Note: the PDK is modified. The flow below ran on IHP SG13G2 with a modified .lib file, in which the cells' delays, pin capacitances and power were randomly rescaled. The results are therefore not those of the original IHP SG13G2. The other PDK files (.lef, .gds, wire RC) are unchanged.

--- config.mk ---
export PLATFORM = ihp-sg13g2
export DESIGN_NAME = dac_slot_scheduler
export DESIGN_NICKNAME = d
export VERILOG_FILES = /design/src/rtl/dac_slot_scheduler.sv
export SDC_FILE = /design/constraint.sdc
export NUM_CORES = 1
export LEC_CHECK = 0
export BUFFER_PORTS_ARGS = -buffer_cell sg13g2_buf_2
export CAP_MARGIN = 10
export CORE_MARGIN = 35
export CORE_UTILIZATION = 45
export CTS_CLUSTER_DIAMETER = 150
export DETAILED_ROUTE_END_ITERATION = 10
export LIB_FILES = /design/modified/sg13g2_stdcell_typ_1p20V_25C.lib
export PLACE_DENSITY_LB_ADDON = 0.3
export SETUP_SLACK_MARGIN = 0.15
export SLEW_MARGIN = 20
export SYNTH_ARGS = -nofsm -noshare
export SYNTH_HDL_FRONTEND = slang
export SYNTH_SLANG_ARGS = --single-unit
--- constraint.sdc ---
create_clock -name SPLB_Clk -period 3.2 [get_ports SPLB_Clk]
set_input_delay 0.32 -clock SPLB_Clk [delete_from_list [all_inputs] [get_ports SPLB_Clk]]
set_output_delay 0.32 -clock SPLB_Clk [all_outputs]
set_load 0.01 [all_outputs]
--- src/rtl/dac_slot_scheduler.sv ---
// Paces buffered I/Q samples onto the shared 10-bit DAC bus at a programmable slot rate.
// Two small FIFOs absorb register/memory writes; the slot FSM pops one sample per tick.
module dac_slot_scheduler #(
    parameter int unsigned          DAC_WIDTH  = 10,
    parameter int unsigned          FIFO_DEPTH = 4,
    parameter logic [DAC_WIDTH-1:0] IDLE_CODE  = 10'h200
) (
    input  logic                 SPLB_Clk,
    input  logic                 SPLB_Rst_n,
    input  logic                 Enable,
    input  logic                 Mode,
    input  logic [15:0]          Rate_Div,
    input  logic [DAC_WIDTH-1:0] I_Data,
    input  logic                 I_Valid,
    output logic                 I_Ready,
    input  logic [DAC_WIDTH-1:0] Q_Data,
    input  logic                 Q_Valid,
    output logic                 Q_Ready,
    output logic [DAC_WIDTH-1:0] Dac_Data,
    output logic                 Dac_Sel,
    output logic                 Dac_Strobe,
    output logic                 OpEnI,
    output logic                 OpEnQ,
    output logic                 Underrun,
    input  logic                 Underrun_Clr,
    output logic                 Busy
);

    localparam int unsigned AW = $clog2(FIFO_DEPTH);
    localparam int unsigned PW = AW + 1;
    localparam int unsigned ChI = 0;
    localparam int unsigned ChQ = 1;

    typedef enum logic [1:0] {StIdle, StSlotI, StSlotQ} state_e;

    state_e                      stateQ, stateD;
    logic [15:0]                 cntQ, cntD;
    logic [DAC_WIDTH-1:0]        dacDataQ, dacDataD;
    logic                        dacSelQ, dacSelD;
    logic                        strobeQ, strobeD;
    logic                        opEnIQ, opEnQQ;
    logic                        underrunQ, underrunSet;

    logic [1:0]                  valid, full, empty, push, pop;
    logic [1:0][DAC_WIDTH-1:0]   wData, head;
    logic                        curCh;

    assign valid = {Q_Valid, I_Valid};
    assign wData = {Q_Data, I_Data};

    // One FIFO per channel; extra pointer MSB tells full from empty.
    for (genvar c = 0; c < 2; c++) begin : gChan
        logic [PW-1:0]        wrPtrQ, rdPtrQ;
        logic [DAC_WIDTH-1:0] mem [FIFO_DEPTH];

        assign empty[c] = (wrPtrQ == rdPtrQ);
        assign full[c]  = (wrPtrQ[AW] != rdPtrQ[AW]) && (wrPtrQ[AW-1:0] == rdPtrQ[AW-1:0]);
        assign push[c]  = valid[c] && !full[c];
        assign head[c]  = mem[rdPtrQ[AW-1:0]];

        always_ff @(posedge SPLB_Clk or negedge SPLB_Rst_n) begin
            if (!SPLB_Rst_n) begin
                wrPtrQ <= '0;
                rdPtrQ <= '0;
            end else begin
                if (push[c]) wrPtrQ <= wrPtrQ + PW'(1);
                if (pop[c])  rdPtrQ <= rdPtrQ + PW'(1);
            end
        end

        always_ff @(posedge SPLB_Clk) begin
            if (push[c]) mem[wrPtrQ[AW-1:0]] <= wData[c];
        end
    end

    assign I_Ready = !full[ChI];
    assign Q_Ready = !full[ChQ];

    always_comb begin
        stateD      = stateQ;
        cntD        = cntQ;
        dacDataD    = dacDataQ;
        dacSelD     = dacSelQ;
        strobeD     = 1'b0;
        pop         = '0;
        underrunSet = 1'b0;
        curCh       = (stateQ == StSlotQ);
        unique case (stateQ)
            StIdle: begin
                if (Enable) begin
                    stateD = StSlotI;
                    cntD   = '0;
                end
            end
            StSlotI, StSlotQ: begin
                if (!Enable) begin
                    stateD   = StIdle;
                    cntD     = '0;
                    dacDataD = IDLE_CODE;
                end else if (cntQ >= Rate_Div) begin
                    // >= so a live decrease of Rate_Div cannot strand the counter
                    cntD    = '0;
                    strobeD = 1'b1;
                    dacSelD = !curCh;
                    if (!empty[curCh]) begin
                        pop[curCh] = 1'b1;
                        dacDataD   = head[curCh];
                    end else begin
                        dacDataD    = IDLE_CODE;
                        underrunSet = 1'b1;
                    end
                    stateD = (stateQ == StSlotI && Mode) ? StSlotQ : StSlotI;
                end else begin
                    cntD = cntQ + 16'd1;
                end
            end
            default: stateD = StIdle;
        endcase
    end

    always_ff @(posedge SPLB_Clk or negedge SPLB_Rst_n) begin
        if (!SPLB_Rst_n) begin
            stateQ   <= StIdle;
            cntQ     <= '0;
            dacDataQ <= IDLE_CODE;
            dacSelQ  <= 1'b0;
            strobeQ  <= 1'b0;
            opEnIQ   <= 1'b0;
            opEnQQ   <= 1'b0;
        end else begin
            stateQ   <= stateD;
            cntQ     <= cntD;
            dacDataQ <= dacDataD;
            dacSelQ  <= dacSelD;
            strobeQ  <= strobeD;
            opEnIQ   <= (stateD != StIdle);
            opEnQQ   <= (stateD != StIdle) && Mode;
        end
    end

    // A new underrun wins over a clear in the same cycle.
    always_ff @(posedge SPLB_Clk or negedge SPLB_Rst_n) begin
        if (!SPLB_Rst_n) begin
            underrunQ <= 1'b0;
        end else if (underrunSet) begin
            underrunQ <= 1'b1;
        end else if (Underrun_Clr) begin
            underrunQ <= 1'b0;
        end
    end

    assign Dac_Data   = dacDataQ;
    assign Dac_Sel    = dacSelQ;
    assign Dac_Strobe = strobeQ;
    assign OpEnI      = opEnIQ;
    assign OpEnQ      = opEnQQ;
    assign Underrun   = underrunQ;
    assign Busy       = (stateQ != StIdle);

endmodule

--- ihp-sg13g2_excerpts/config.mk ---
# Excerpt of ihp-sg13g2/config.mk
# A value set with ?= is a default, which the design's own settings replace.
export DONT_USE_CELLS += \
sg13g2_lgcp_1 \
sg13g2_sighold \
sg13g2_slgcp_1 \
sg13g2_dfrbp_2
export IO_PLACER_V ?= Metal2
export IO_PLACER_H ?= Metal3
export MIN_ROUTING_LAYER    ?= Metal2
export MAX_ROUTING_LAYER    ?= Metal5
--- ihp-sg13g2_excerpts/tech.lef ---
# Excerpt of ihp-sg13g2/lef/sg13g2_tech.lef
LAYER Metal1
  TYPE ROUTING ;
  DIRECTION HORIZONTAL ;
  PITCH 0.42 ;
  WIDTH 0.16 ;
END Metal1
LAYER Metal2
  TYPE ROUTING ;
  DIRECTION VERTICAL ;
  PITCH 0.48 ;
  WIDTH 0.20 ;
END Metal2
LAYER Metal3
  TYPE ROUTING ;
  DIRECTION HORIZONTAL ;
  PITCH 0.42 ;
  WIDTH 0.20 ;
END Metal3
LAYER Metal4
  TYPE ROUTING ;
  DIRECTION VERTICAL ;
  PITCH 0.48 ;
  WIDTH 0.20 ;
END Metal4
LAYER Metal5
  TYPE ROUTING ;
  DIRECTION HORIZONTAL ;
  PITCH 0.42 ;
  WIDTH 0.20 ;
END Metal5
# Excerpt of ihp-sg13g2/lef/sg13g2_stdcell.lef
SITE CoreSite
  CLASS CORE ;
  SIZE 0.48 BY 3.78 ;
END CoreSite
--- ihp-sg13g2_excerpts/setRC.tcl ---
# Excerpt of ihp-sg13g2/setRC.tcl
# kohm/um and pF/um, for estimates until the routed wires are extracted.
set_layer_rc -layer Metal2 -resistance 2.53519E-03 -capacitance 1.69121E-04
set_layer_rc -layer Metal3 -resistance 1.54329E-03 -capacitance 1.82832E-04
set_layer_rc -layer Metal4 -resistance 6.31424E-04 -capacitance 1.66454E-04
set_layer_rc -layer Metal5 -resistance 6.84051E-04 -capacitance 8.57431E-05
set_wire_rc -signal -resistance 2.07259E-03 -capacitance 1.73072E-04
set_wire_rc -clock -resistance 2.48603E-03 -capacitance 1.44812E-04
--- ihp-sg13g2_excerpts/modified/cells.lib ---
/* Modified .lib (not the original IHP SG13G2 values) */
/* An excerpt, not the whole library; the values are the modified ones that the flow read. It holds,
   for a selection of cell families, the type with the most instances after synthesis (run 1). Some
   cells of the worst setup path after synthesis (run 1) are included. Delay tables are given for
   some arcs of that path, cut to the rows and columns near its slews and loads. Where several
   tables fit an arc's edges, the slowest sets its delay; tables that set no delay on this path are
   left out. Further tables are examples, with their first few index points only. Everything else is
   left out. */
/* /design/modified/sg13g2_stdcell_typ_1p20V_25C.lib (modified) */
library (sg13g2_stdcell_typ_1p20V_25C) {
  delay_model : table_lookup;
  capacitive_load_unit (1,pf);
  leakage_power_unit : "1pW";
  time_unit : "1ns";
  voltage_unit : "1V";
  nom_voltage : 1.2;
  power_lut_template (POWER_7x7ds1) {
    variable_1 : input_transition_time;
    variable_2 : total_output_net_capacitance;
  }
  lu_table_template (TIMING_DELAY_7x7ds1) {
    variable_1 : input_net_transition;
    variable_2 : total_output_net_capacitance;
  }
  power_lut_template (passive_POWER_7x1ds1) {
    variable_1 : input_transition_time;
  }
  cell (sg13g2_a21o_1) {
    area : 12.7008;
    cell_leakage_power : 201.036;
    pin (X) {
      direction : "output";
      function : "((A1*A2)+B1)";
    }
    pin (A1) {
      direction : "input";
      capacitance : 0.00274476;
    }
    pin (A2) {
      direction : "input";
      capacitance : 0.00283541;
    }
    pin (B1) {
      direction : "input";
      capacitance : 0.00265795;
    }
  }
  cell (sg13g2_a21oi_1) {
    area : 9.072;
    pin (Y) {
      direction : "output";
      function : "!((A1*A2)+B1)";
      timing () {
        related_pin : "A2";
        timing_sense : negative_unate;
        timing_type : combinational;
        cell_rise (TIMING_DELAY_7x7ds1) {
          index_1 ("0.0186, 0.0966");
          index_2 ("0.001, 0.0234");
          values ( \
            "0.055495, 0.188316", \
            "0.0839557, 0.221833" \
          );
        }
      }
    }
    pin (A1) {
      direction : "input";
      capacitance : 0.00304406;
    }
    pin (A2) {
      direction : "input";
      capacitance : 0.00307998;
    }
    pin (B1) {
      direction : "input";
      capacitance : 0.00290707;
    }
  }
  cell (sg13g2_and2_1) {
    area : 9.072;
    cell_leakage_power : 154.123;
    pin (X) {
      direction : "output";
      function : "(A*B)";
      timing () {
        related_pin : "A";
        timing_sense : positive_unate;
        timing_type : combinational;
        cell_rise (TIMING_DELAY_7x7ds1) {
          index_1 ("0.0186, 0.0966");
          index_2 ("0.001, 0.0234");
          values ( \
            "0.0590048, 0.120223", \
            "0.0876536, 0.149738" \
          );
        }
      }
    }
    pin (A) {
      direction : "input";
      capacitance : 0.00193235;
    }
    pin (B) {
      direction : "input";
      capacitance : 0.00192745;
    }
  }
  cell (sg13g2_buf_1) {
    area : 7.2576;
    cell_leakage_power : 118.039;
    pin (X) {
      direction : "output";
      function : "A";
    }
    pin (A) {
      direction : "input";
      capacitance : 0.00221812;
    }
  }
  cell (sg13g2_buf_4) {
    area : 14.5152;
    pin (X) {
      direction : "output";
      function : "A";
      timing () {
        related_pin : "A";
        timing_sense : positive_unate;
        timing_type : combinational;
        cell_rise (TIMING_DELAY_7x7ds1) {
          index_1 ("0.0186, 0.0966");
          index_2 ("0.001, 0.0936");
          values ( \
            "0.0460608, 0.0952068", \
            "0.0731653, 0.12308" \
          );
        }
      }
    }
    pin (A) {
      direction : "input";
      capacitance : 0.00362811;
    }
  }
  cell (sg13g2_dfrbpq_1) {
    area : 48.9888;
    cell_leakage_power : 781.089;
    pin (Q) {
      direction : "output";
      function : "IQ";
      timing () {
        related_pin : "CLK";
        timing_sense : non_unate;
        timing_type : rising_edge;
        cell_rise (TIMING_DELAY_7x7ds1) {
          index_1 ("0.0186, 0.0966");
          index_2 ("0.001, 0.0234");
          values ( \
            "0.173506, 0.245927", \
            "0.21521, 0.288269" \
          );
        }
      }
    }
    pin (CLK) {
      direction : "input";
      capacitance : 0.00271429;
      internal_power () {
        rise_power (passive_POWER_7x1ds1) {
          index_1 ("0.0186, 0.0966, 0.174");
          values ( \
            "0.0128143, 0.0123662, 0.0123968" \
          );
        }
      }
    }
    pin (D) {
      direction : "input";
      capacitance : 0.00139123;
    }
    pin (RESET_B) {
      direction : "input";
      capacitance : 0.00498493;
    }
    ff (IQ,IQN) {
      clear : "RESET_B'";
      clocked_on : "CLK";
      next_state : "D";
    }
  }
  cell (sg13g2_inv_1) {
    area : 5.4432;
    cell_leakage_power : 115.296;
    pin (Y) {
      direction : "output";
      function : "!(A)";
      timing () {
        related_pin : "A";
        timing_sense : negative_unate;
        timing_type : combinational;
        cell_rise (TIMING_DELAY_7x7ds1) {
          index_1 ("0.0186, 0.0966");
          index_2 ("0.001, 0.0234");
          values ( \
            "0.0135727, 0.056032", \
            "0.02629, 0.0840701" \
          );
        }
      }
    }
    pin (A) {
      direction : "input";
      capacitance : 0.00309685;
    }
  }
  cell (sg13g2_mux2_1) {
    area : 18.144;
    cell_leakage_power : 411.386;
    pin (X) {
      direction : "output";
      function : "(!S*A0)+(S*A1)";
      timing () {
        related_pin : "S";
        timing_sense : negative_unate;
        timing_type : combinational;
        when : "(A0 * !A1)";
        cell_fall (TIMING_DELAY_7x7ds1) {
          index_1 ("0.0186, 0.0966");
          index_2 ("0.001, 0.0234");
          values ( \
            "0.098411, 0.145326", \
            "0.122114, 0.168978" \
          );
        }
      }
      internal_power () {
        related_pin : "S";
        rise_power (POWER_7x7ds1) {
          index_1 ("0.0186, 0.0966, 0.174");
          index_2 ("0.001, 0.0234");
          values ( \
            "0.0084414, 0.00879535", \
            "0.00835645, 0.00869246", \
            "0.00832743, 0.0085976" \
          );
        }
      }
    }
    pin (A0) {
      direction : "input";
      capacitance : 0.00283616;
    }
    pin (A1) {
      direction : "input";
      capacitance : 0.0029423;
    }
    pin (S) {
      direction : "input";
      capacitance : 0.00515132;
    }
  }
  cell (sg13g2_nand2_1) {
    area : 7.2576;
    cell_leakage_power : 128.368;
    pin (Y) {
      direction : "output";
      function : "!(A*B)";
      timing () {
        related_pin : "A";
        timing_sense : negative_unate;
        timing_type : combinational;
        cell_rise (TIMING_DELAY_7x7ds1) {
          index_1 ("0.0186, 0.0966, 0.174");
          index_2 ("0.001, 0.0234, 0.039");
          values ( \
            "0.0129493, 0.0495104, 0.0741547", \
            "0.0249122, 0.0738224, 0.0993459", \
            "0.0308822, 0.0930856, 0.121657" \
          );
        }
      }
    }
    pin (A) {
      direction : "input";
      capacitance : 0.0023376;
    }
    pin (B) {
      direction : "input";
      capacitance : 0.00241228;
    }
  }
  cell (sg13g2_nor2b_1) {
    area : 9.072;
    cell_leakage_power : 246.188;
    pin (Y) {
      direction : "output";
      function : "!(A+!B_N)";
    }
    pin (A) {
      direction : "input";
      capacitance : 0.00228031;
    }
    pin (B_N) {
      direction : "input";
      capacitance : 0.00176743;
    }
  }
  cell (sg13g2_nor4_2) {
    area : 21.7728;
    pin (Y) {
      direction : "output";
      function : "!(A+B+C+D)";
      timing () {
        related_pin : "A";
        timing_sense : negative_unate;
        timing_type : combinational;
        cell_rise (TIMING_DELAY_7x7ds1) {
          index_1 ("0.0186, 0.0966");
          index_2 ("0.001, 0.0468, 0.078");
          values ( \
            "0.084515, 0.293447, 0.433575", \
            "0.103862, 0.313211, 0.453843" \
          );
        }
      }
    }
    pin (A) {
      direction : "input";
      capacitance : 0.00449193;
    }
    pin (B) {
      direction : "input";
      capacitance : 0.00445938;
    }
    pin (C) {
      direction : "input";
      capacitance : 0.00442421;
    }
    pin (D) {
      direction : "input";
      capacitance : 0.0043165;
    }
  }
  cell (sg13g2_o21ai_1) {
    area : 9.072;
    cell_leakage_power : 117.775;
    pin (Y) {
      direction : "output";
      function : "!((A1+A2)*B1)";
      timing () {
        related_pin : "B1";
        timing_sense : negative_unate;
        timing_type : combinational;
        when : "(!A1 * A2)";
        cell_fall (TIMING_DELAY_7x7ds1) {
          index_1 ("0.0186, 0.0966");
          index_2 ("0.001, 0.0234");
          values ( \
            "0.0338911, 0.139217", \
            "0.0569638, 0.183045" \
          );
        }
      }
    }
    pin (A1) {
      direction : "input";
      capacitance : 0.00333783;
    }
    pin (A2) {
      direction : "input";
      capacitance : 0.00330719;
    }
    pin (B1) {
      direction : "input";
      capacitance : 0.00317753;
    }
  }
  cell (sg13g2_or2_1) {
    area : 9.072;
    cell_leakage_power : 106.852;
    pin (X) {
      direction : "output";
      function : "(A+B)";
      timing () {
        related_pin : "A";
        timing_sense : positive_unate;
        timing_type : combinational;
        cell_rise (TIMING_DELAY_7x7ds1) {
          index_1 ("0.0186, 0.0966");
          index_2 ("0.001, 0.0234, 0.039");
          values ( \
            "0.0462207, 0.10032, 0.135935", \
            "0.0766949, 0.131223, 0.166881" \
          );
        }
      }
    }
    pin (A) {
      direction : "input";
      capacitance : 0.00274031;
    }
    pin (B) {
      direction : "input";
      capacitance : 0.0025498;
    }
  }
  cell (sg13g2_tiehi) {
    area : 7.2576;
    cell_leakage_power : 83.6152;
    pin (L_HI) {
      direction : "output";
      function : "1";
    }
  }
  cell (sg13g2_xnor2_1) {
    area : 14.5152;
    cell_leakage_power : 206.453;
    pin (Y) {
      direction : "output";
      function : "!(A^B)";
      internal_power () {
        related_pin : "B";
        rise_power (POWER_7x7ds1) {
          index_1 ("0.0186, 0.0966, 0.174");
          index_2 ("0.001, 0.0234, 0.039");
          values ( \
            "0.00914786, 0.00910984, 0.0089023", \
            "0.00876009, 0.00894139, 0.00889733", \
            "0.00876651, 0.00895742, 0.00889418" \
          );
        }
      }
    }
    pin (A) {
      direction : "input";
      capacitance : 0.00550935;
    }
    pin (B) {
      direction : "input";
      capacitance : 0.00498654;
    }
  }
  cell (sg13g2_xor2_1) {
    area : 14.5152;
    pin (X) {
      direction : "output";
      function : "(A^B)";
      timing () {
        related_pin : "A";
        timing_sense : positive_unate;
        timing_type : combinational;
        when : "!B";
        cell_fall (TIMING_DELAY_7x7ds1) {
          index_1 ("0.0186, 0.0966, 0.174");
          index_2 ("0.001, 0.0234");
          values ( \
            "0.0823975, 0.140239", \
            "0.109587, 0.168381", \
            "0.127862, 0.188285" \
          );
        }
      }
    }
    pin (A) {
      direction : "input";
      capacitance : 0.00563036;
    }
    pin (B) {
      direction : "input";
      capacitance : 0.0050329;
    }
  }
}
The following results are with the modified .lib, not the original.
Use of the excerpt's cells after synthesis (run 1):

Cells by type
* dfrbpq_1: number 125, total area 6123.6 um^2
* mux2_1: number 90, total area 1633.0 um^2
* buf_1: number 27, total area 196.0 um^2
* nor2b_1: number 20, total area 181.4 um^2
* xnor2_1: number 19, total area 275.8 um^2
* a21o_1: number 19, total area 241.3 um^2
* nand2_1: number 19, total area 137.9 um^2
* inv_1: number 18, total area 98.0 um^2
* o21ai_1: number 17, total area 154.2 um^2
* xor2_1: number 14, total area 203.2 um^2
* a21oi_1: number 9, total area 81.6 um^2
* and2_1: number 7, total area 63.5 um^2
* or2_1: number 5, total area 45.4 um^2
* buf_4: number 2, total area 29.0 um^2
* nor4_2: number 1, total area 21.8 um^2
* tiehi: number 1, total area 7.3 um^2
* other types (18): number 102, total area 1600.2 um^2
* all cells: number 495, total area 11093.2 um^2

Worst setup path after synthesis (run 1), arc by arc:

OpenSTA, ideal clock, no wires.

* path type: input to register
* input arrival: 0.3200 ns

Arc by arc
* xor2_1: arc A to X, edges fall to fall, slew at the input 0.0000 ns, fanout 1, load capacitance 0.0023 pF, arc delay 0.0793 ns
* nor4_1: arc C to Y, edges fall to rise, slew at the input 0.0450 ns, fanout 1, load capacitance 0.0033 pF, arc delay 0.1009 ns
* o21ai_1: arc B1 to Y, edges rise to fall, slew at the input 0.0908 ns, fanout 1, load capacitance 0.0045 pF, arc delay 0.0749 ns
* nor4_2: arc A to Y, edges fall to rise, slew at the input 0.0570 ns, fanout 4, load capacitance 0.0143 pF, arc delay 0.1548 ns
* a21oi_1: arc A1 to Y, edges rise to fall, slew at the input 0.1392 ns, fanout 3, load capacitance 0.0085 pF, arc delay 0.1191 ns
* a21oi_1: arc A2 to Y, edges fall to rise, slew at the input 0.0881 ns, fanout 1, load capacitance 0.0038 pF, arc delay 0.0979 ns
* buf_4: arc A to X, edges rise to rise, slew at the input 0.0645 ns, fanout 10, load capacitance 0.0503 pF, arc delay 0.0884 ns
* mux2_1: arc S to X, edges rise to fall, slew at the input 0.0436 ns, fanout 1, load capacitance 0.0014 pF, arc delay 0.1068 ns

* data arrival time: 1.1422 ns
* data required time: 3.0684 ns
* slack: 1.9262 ns

The following results are with the modified .lib, not the original.
==> qor.txt, run 1 <==
Syn-to-layout area delta: 22.7%
syn_area_per_cell: 22.4 um2
Max Buffers Root-to-Sink: 3
slowest cell delay on critical path: 240 ps
Placed Area: 12100 um2
R2R Setup Slk: 1670 ps
vias in the first global route: 4307
global-route wire length before repair: 29800 um
Post-CTS Resized: 0
Worst-path clk slew: 10 ps
reg2reg end: Dac_Data[2]
total power: 6200 uW
Synth Instances: 495
initial core utilization: 46.7%
all-layer global routing usage: 5.09%
Final min period: 1530 ps
FILL cells: 1221
# rows: 40
Hold Vio Cnt, Final: 0
Pwr Density: 456 nW/um2
wire per inst: 29.1 um
initial antenna violation count: 0
synth top area cells: dfrbpq_1 55%, mux2_1 15%, mux4_1 6.9%
hold_sp: Mode
routed wire length: 19600 um
status: finished, violations left
worst endpoint required time: 3290 ps
Yosys reg bits: 125
worst-margin pin slew: 444 ps
Synth top area share: 55.2%
DR WL Metal4: 69 um
count leader, synth: dfrbpq_1
most common cell type on the critical path: a21oi_1
fmax: 651 MHz
residual DRC count: 0
WHS: 241 ps
tap cell count: 0
critical path, cell by cell: xor2_1 -> nor4_1 -> o21ai_1 -> nor4_2 -> a21oi_1 -> a21oi_1 -> buf_1 -> mux2_1
ant diodes: 0
I/O pin cnt: 61
Multi-input gate area: 4570 um2
initial DRC count: 119
crit end category: register
worst skew pair latency: 220 ps
setup TNS: 0 ps
violated checks: max-fanout violations
Routed Antenna Nets: 0
R2R depth: 8
Die Area: 51500 um2
pin count of the biggest net entering global routing: 17
synthesis warning total: 1
Worst path slowest cell: dfrbpq_1
Hold Path Stages: 2
final setup violation count: 0
Chip Width: 227 um
worst min path class: primary input to register
wl on Metal2: 11000 um
sequential-to-total area share from yosys stat: 55.2%
post-CTS setup buffers: 0
Reg area: 6120 um2
RSZ-0062 raised after global routing: no
critical path type: register to register
Slew Limit Fails: 0
Yosys cell types: 34
ys flop type: dfrbpq_1
Post-CTS Hold Buffers: 0
post-route clock skew: 3.56 ps
WL Metal3: 8600 um
Core Area: 23700 um2
maxcap violations: 0
max-fanout violation count: 1
Peak VDD IR: 4.69 mV
CP Launch Type: register
CTS Root Cell: buf_8
Vias: 3969
CTS tree: done
worst flop-to-flop path startpoint: cntQ[12]
pre-CTS setup slack: 1580 ps
# port buffers: 60
htree depth: 5
DP HPWL: 14900 um
TritonCTS Buffers: 49
Period Utilization, post-route: 48.0%
final worst-path setup slack: 1670 ps
clk sinks: 125
Die Ht: 227 um
global route total overflow: 0
leakage power: 1.04 uW
vias per cell: 5.87
CP max FO: 8
crit path DAT: 1620 ps
cell taking the most area after synthesis: dfrbpq_1
Relative slew margins: 82.3%
design area: 13600 um2
Hold Crit Endpoint: OpEnQ
commonest cells in the netlist: 125 x dfrbpq_1, 90 x mux2_1, 27 x buf_1, 20 x mux4_1, 20 x nor2b_1
GP Congestion: 0.518
proportion of layout cells with a drive suffix above 1: 16.6%
DR pass1 iterations: 4
Max Used Layer: Metal5
nets@finish: 718
Post-Syn Area: 11100 um2
==> worst max-delay path by stage <==
stage,from,end,depth (start not counted)
2_1_floorplan,Rate_Div[8],Dac_Data[0],8
3_3_place_gp,Rate_Div[8],Dac_Data[3],9
5_1_grt,cntQ[12],Dac_Data[2],8
6_report,cntQ[12],Dac_Data[2],8
4_1_cts,cntQ[10],Dac_Data[2],8
3_5_place_dp,Rate_Div[12],Dac_Data[5],9
==> state kept, by name (all words and copies together), names as in the netlist, 2 cells and up <==
| register | cells |
|---|---|
| gChan.rdPtrQ | 6 |
| cntQ | 16 |
| stateQ | 2 |
| Dac_Data | 10 |
| gChan.mem | 80 |
| gChan.wrPtrQ | 6 |
==> final cells by class <==
| cell class | count | area share [%] |
|---|---|---|
| sequential | 125 | 45.0 |
| multi-input combinational | 317 | 33.6 |
| clock buffer | 49 | 11.1 |
| timing repair buffer | 84 | 5.28 |
| tie | 80 | 4.27 |
| inverter | 18 | 0.720 |
| clock inverter | 3 | 0.120 |
==> through the flow <==
step | std cells | util (%)
2_1_floorplan | 574 | -
3_3_place_gp | 624 | 50.9
3_5_place_dp | 624 | 50.9
4_1_cts | 676 | 57.3
5_1_grt | 676 | 57.3
6_report | 676 | 57.3
==> placed cells by master (no fill, tap or decap), types with 20 or more instances in the layout <==
cell and instances:
buf_1 24, buf_2 60, dfrbpq_1 125, nor2b_1 20, mux2_1 90, mux4_1 20
inv_1 21, tiehi 80, buf_8 33
==> logic make-up (layout without fill, tap and decap cells) <==
family	after synthesis	count (layout)	share of synthesized area [%]
flip-flops	125	125	55.2
AND/OR/NAND/NOR	124	124	10.4
buffers and inverters	52	154	3.58
XOR/XNOR	33	33	4.32
other	1	80	0.0654
multiplexers	110	110	21.6
AO/OA/AOI/OAI	50	50	4.89
==> metal layers <==
layer,GRT usage (%),vias to the layer above
Metal1,-,2148
Metal2,12.7,1792
Metal3,8.13,27
Metal4,0,2
Metal5,0,-
==> report_power, final <==
group / internal, uW / switching, uW
logic: 558 / 310
clock network: 1120 / 574
registers: 3410 / 225
==> critical path, delay by kind of cell, from the launching register on <==
kind | cells | cell delay (ps)
compound gates | 3 | 440
buf+inv | 1 | 170
xor+xnor | 1 | 120
flops | 1 | 240
mux | 1 | 140
simple gates | 2 | 290
No activity file was read; power rests on OpenSTA's default activity.
==> run 2, diff against run 1 <==
clock period = 1.3 ns   (was 3.2 ns; I/O delays follow)
The following results are with the modified .lib, not the original.
==> run 2 against run 1 <==
Highest routed layer is now Metal4. Non-clock buffer count is 49 higher. Hold slack worse by 200 ps. The run still ends with max-fanout violations unresolved. Register-to-register slack worse by 1600 ps. First-iteration DRC count increased by 21%. Setup slack got worse by 1600 ps. Via count increased by 6.4%. Die area is the same. Largest cell class unchanged. Core utilization is 2.4 points higher. Clock-buffer cell count did not move. Final area grew 4.3%. Sequential power grew 150%.
==> qor.txt, run 2 (synthesized netlist as in run 1, its figures left out) <==
worst min path class: primary input to register
post-route clock skew: 6.50 ps
initial core utilization: 46.7%
Syn-to-layout area delta: 27.9%
DP HPWL: 15300 um
RSZ-0062 raised after global routing: yes
I/O pin cnt: 61
Chip Width: 227 um
crit end category: register
commonest non-fill, non-tap cell in the layout: dfrbpq_1
DR pass1 iterations: 4
flip-flop count of the largest register after layout: 80
ant diodes: 0
CP max FO: 6
placed cells: 654
GP Congestion: 0.518
hold_sp: Mode
vias in the first global route: 4579
tap cell count: 0
proportion of layout cells with a drive suffix above 1: 21.9%
Slew Limit Fails: 0
vias per cell: 5.83
CP startpoint: cntQ[11]
initial DRC count: 144
WHS: 45.8 ps
# port buffers: 60
global-route wire length before repair: 31700 um
fin cells: 725
routed wire length: 20900 um
final setup violation count: 0
initial antenna violation count: 0
max-fanout violation count: 1
Peak VDD IR: 9.88 mV
residual DRC count: 0
worst-margin pin slew: 194 ps
Pwr Density: 1080 nW/um2
Post-CTS Hold Buffers: 0
pin count of the biggest net entering global routing: 17
all-layer global routing usage: 5.34%
Worst-path clk slew: 10 ps
Die Area: 51500 um2
Relative slew margins: 92.3%
# rows: 40
Hold Vio Cnt, Final: 0
CTS tree: done
CP Launch Type: register
htree depth: 5
worst endpoint required time: 1390 ps
TritonCTS Buffers: 49
critical path type: register to register
nets@finish: 767
worst flop-to-flop path startpoint: cntQ[11]
CTS Root Cell: buf_8
violated checks: max-fanout violations
Final min period: 1250 ps
wire per inst: 28.8 um
setup TNS: 0 ps
Routed Antenna Nets: 0
clk sinks: 125
worst skew pair latency: 220 ps
maxcap violations: 0
global route total overflow: 0
total power: 15400 uW
Vias: 4224
fmax: 802 MHz
Core Area: 23700 um2
crit path DAT: 1330 ps
most frequent cells in the layout: 119 x dfrbpq_1, 90 x mux2_1, 80 x tiehi
Die Ht: 227 um
Max Buffers Root-to-Sink: 3
Period Utilization, post-route: 95.9%
status: finished, violations left
leakage power: 1.01 uW
-- run 2: cell types whose count changed in the layout (fill, tap and decap cells not counted), moves of 4 or more --
| cell | change |
|---|---|
| dfrbpq_1 | -6 |
| buf_2 | +15 |
| buf_8 | +4 |
| buf_1 | +28 |
| a21oi_1 | -6 |
| nor2_2 | +7 |
| nor2_1 | -7 |
| dfrbpq_2 | +6 |
| a21oi_2 | +6 |
-- run 2: worst paths after layout --
path | end | slack [ps] | depth (start not counted)
worst max register to register | cntQ[4] | 50 | 9
worst min-delay path | OpEnQ | 50 | 2
worst min register to register | Underrun | 300 | 2
min in group asynchronous | cntQ[10] | 110 | 1
worst max-delay path | cntQ[4] | 50 | 9
max in group asynchronous | Dac_Data[7] | 860 | 3
-- run 2: cell type report --
type | count | area [um2]
fill | 1163 | 9550
inverter | 18 | 98.0
tie | 80 | 581
timing repair buffer | 133 | 1180
clock inverter | 3 | 16.3
multi-input combinational | 317 | 4670
clock buffer | 49 | 1500
sequential | 125 | 6130
-- run 2: metrics by stage --
stage / cell area, um2 / utilization [%] / worst slack [ps]
final: 14200 / 59.8 / 53.0
after global routing: 14200 / 59.8 / 0.891
after CTS: 14100 / 59.3 / 111
after detailed placement: 12400 / 52.1 / 22.3
after global placement: 12400 / 52.1 / 71.7
after floorplan: 11700 / - / 142
-- run 2: critical path, stage by stage, from the launching register on --
cell and delay [ps]:
dfrbpq_2 200, xor2_1 120, nor3_2 40, a221oi_1 130, buf_2 70, o21ai_1 70
a21o_2 180, buf_1 50, o21ai_1 100, a21o_1 130
-- run 2: layer usage --
metal / GRT usage [%] / up-vias / wire length [um]
Metal5: 0 / - / 0
Metal4: 0.0167 / 0 / 357
Metal3: 8.61 / 70 / 8990
Metal2: 13.2 / 1911 / 11500
Metal1: - / 2243 / -
-- run 2: power breakdown --
part / internal, uW / switching (uW)
clock: 2770 / 1410
combinational: 1430 / 820
sequential: 8400 / 548
-- run 2: timing repair --
action | 4_1_cts | 5_1_grt
setup buffers | 12 | 7
resized for setup | 18 | 14
pin swaps | 21 | 13
setup endpoints to repair | 36 | 54
gates cloned | 0 | 0
==> run 3, diff against run 2 <==
ABC_AREA = 1   (was unset)
The following results are with the modified .lib, not the original.
==> run 3 against run 2 <==
The flow still finishes with violations (max-fanout violations). Power fell by 3.7%. Synthesized cell count increased by 69%. Clock power about the same. Final area increased by 2.7%. Register-to-register slack improved by 190 ps. Via count increased by 32%. Synthesized area grew 7.3%. Maximum frequency is 18% higher.
==> qor.txt, run 3 <==
# port buffers: 60
TritonCTS Buffers: 49
syn_area_per_cell: 14.2 um2
family with the most delay on the worst path: simple AND/OR/NAND/NOR gates
nets@finish: 1088
Pwr Density: 1020 nW/um2
initial DRC count: 174
slowest cell delay on critical path: 240 ps
GRT busiest layer: Metal2
maxcap violations: 0
Worst-path clk slew: 10 ps
DR pass1 iterations: 5
Metal2 GRT Util: 13.7%
CTS Root Cell: buf_8
RSZ-0062 raised after global routing: no
CTS tree: done
final worst-path setup slack: 243 ps
worst skew pair latency: 220 ps
Chip Width: 233 um
Vias: 5575
status: finished, violations left
proportion of layout cells with a drive suffix above 1: 12.2%
max-fanout violation count: 1
Yosys reg bits: 125
sequential-to-total area share from yosys stat: 51.4%
Post-Syn Area: 11900 um2
vias per cell: 5.33
routed wire length: 22600 um
Routed Antenna Nets: 0
post-route clock skew: 3.69 ps
Relative slew margins: 92.8%
pre-CTS setup slack: 229 ps
violated checks: max-fanout violations
commonest non-fill, non-tap cell in the layout: nand2_1
Post-CTS Hold Buffers: 0
ant diodes: 0
worst path bufs/invs: 3
Max Buffers Root-to-Sink: 3
GP Congestion: 0.497
leakage power: 1.11 uW
initial antenna violation count: 0
Metal4 Track Usage GR: 0%
Syn-to-layout area delta: 22.5%
cell taking the most area after synthesis: dfrbpq_1
CP Launch Type: register
htree depth: 5
count leader, synth: nand2_1
tap cell count: 0
Slew Limit Fails: 0
Worst path slowest cell: dfrbpq_1
all-layer global routing usage: 5.55%
global-route wire length before repair: 35500 um
residual DRC count: 0
commonest cells in the netlist: 253 x nand2_1, 125 x dfrbpq_1, 111 x inv_1, 104 x o21ai_1, 55 x nand2b_1
fmax: 946 MHz
worst min path class: primary input to register
wire per inst: 21.6 um
critical path, cell by cell: xnor2_1 -> nand2_1 -> inv_1 -> nand2b_1 -> nand2_1 -> inv_1 -> nand3_1 -> buf_1 -> o21ai_1
Yosys cell types: 25
clk sinks: 125
critical path type: register to register
crit end category: register
Core Area: 25800 um2
setup TNS: 0 ps
vias in the first global route: 5724
worst-margin pin slew: 181 ps
worst endpoint required time: 1370 ps
Hold Vio Cnt, Final: 0
# rows: 42
synthesis warning total: 1
Placed Area: 13000 um2
Final min period: 1060 ps
pin count of the biggest net entering global routing: 17
Synth top area share: 51.4%
Period Utilization, post-route: 81.3%
global route total overflow: 0
Die Area: 54100 um2
I/O pin cnt: 61
design area: 14600 um2
CP max FO: 8
Synth Instances: 838
ys flop type: dfrbpq_1
Peak VDD IR: 29.1 mV
most frequent cells in the layout: 253 x nand2_1, 125 x dfrbpq_1, 114 x inv_1
Metal3 Usage GRT: 8.99%
synth top area cells: dfrbpq_1 51%, nand2_1 15%, o21ai_1 7.9%
crit path DAT: 1130 ps
Die Ht: 233 um
DP HPWL: 17600 um
flip-flop count of the largest register after layout: 80
final setup violation count: 0
initial core utilization: 46.2%
## run 3: layout make-up
class	count	area [um2]
Clock buffer	49	1500
Clock inverter	3	16.3
Tie cell	80	581
Fill cell	1465	11200
Sequential cell	125	6120
Timing Repair Buffer	116	962
Multi-Input combinational cell	558	4750
Inverter	115	637
## run 3: final timing paths
check | start | to | slack (ps) | depth (start not counted)
hold / removal | Mode | OpEnQ | 30 | 3
setup / recovery | gChan[0].wrPtrQ[1] | gChan[0].mem[0][2] | 240 | 9
max in group asynchronous | SPLB_Rst_n | stateQ[0] | 860 | 3
hold reg to reg | Underrun | Underrun | 270 | 2
setup reg to reg | gChan[0].wrPtrQ[1] | gChan[0].mem[0][2] | 240 | 9
min in group asynchronous | SPLB_Rst_n | cntQ[3] | 90 | 1
## run 3: cells by family (layout without fill, tap and decap cells)
| group | count (synthesis) | count (layout) | share of synthesized area [%] |
|---|---|---|---|
| compound gates | 123 | 123 | 9.37 |
| xor+xnor | 25 | 25 | 3.05 |
| buf+inv | 154 | 283 | 8.60 |
| flops | 125 | 125 | 51.4 |
| other cells | 1 | 80 | 0.0610 |
| simple gates | 410 | 410 | 27.5 |
## run 3: what timing repair did
item	CTS	global route
setup buffers	0	2
gates resized for setup	0	2
setup endpoints to repair	0	7
## run 3: report_power, final
part | switching [uW] | internal, uW
Clock | 1430 | 2770
Combinational | 1180 | 866
Sequential | 412 | 8140
Total | 3020 | 11800
## run 3: routing by layer
| metal | share of wire [%] | wire length, um |
|---|---|---|
| Metal2 | 55 | 12300 |
| Metal3 | 44 | 9930 |
| Metal4 | 1.5 | 331 |
| Metal5 | 0 | 0 |
## run 3: metrics by stage
stage,util [%],hold slack (ps),power [uW],std cells
after floorplan,-,196,9920,917
after global placement,50.6,253,10500,992
after detailed placement,50.6,253,10600,992
after CTS,56.5,12.4,14900,1044
after global routing,56.6,12.1,15400,1046
final,56.6,26.4,14800,1046
## run 3: worst min-delay path, stage by stage
cell and delay, ps:
buf_2 50, nand2_1 20, inv_1 10
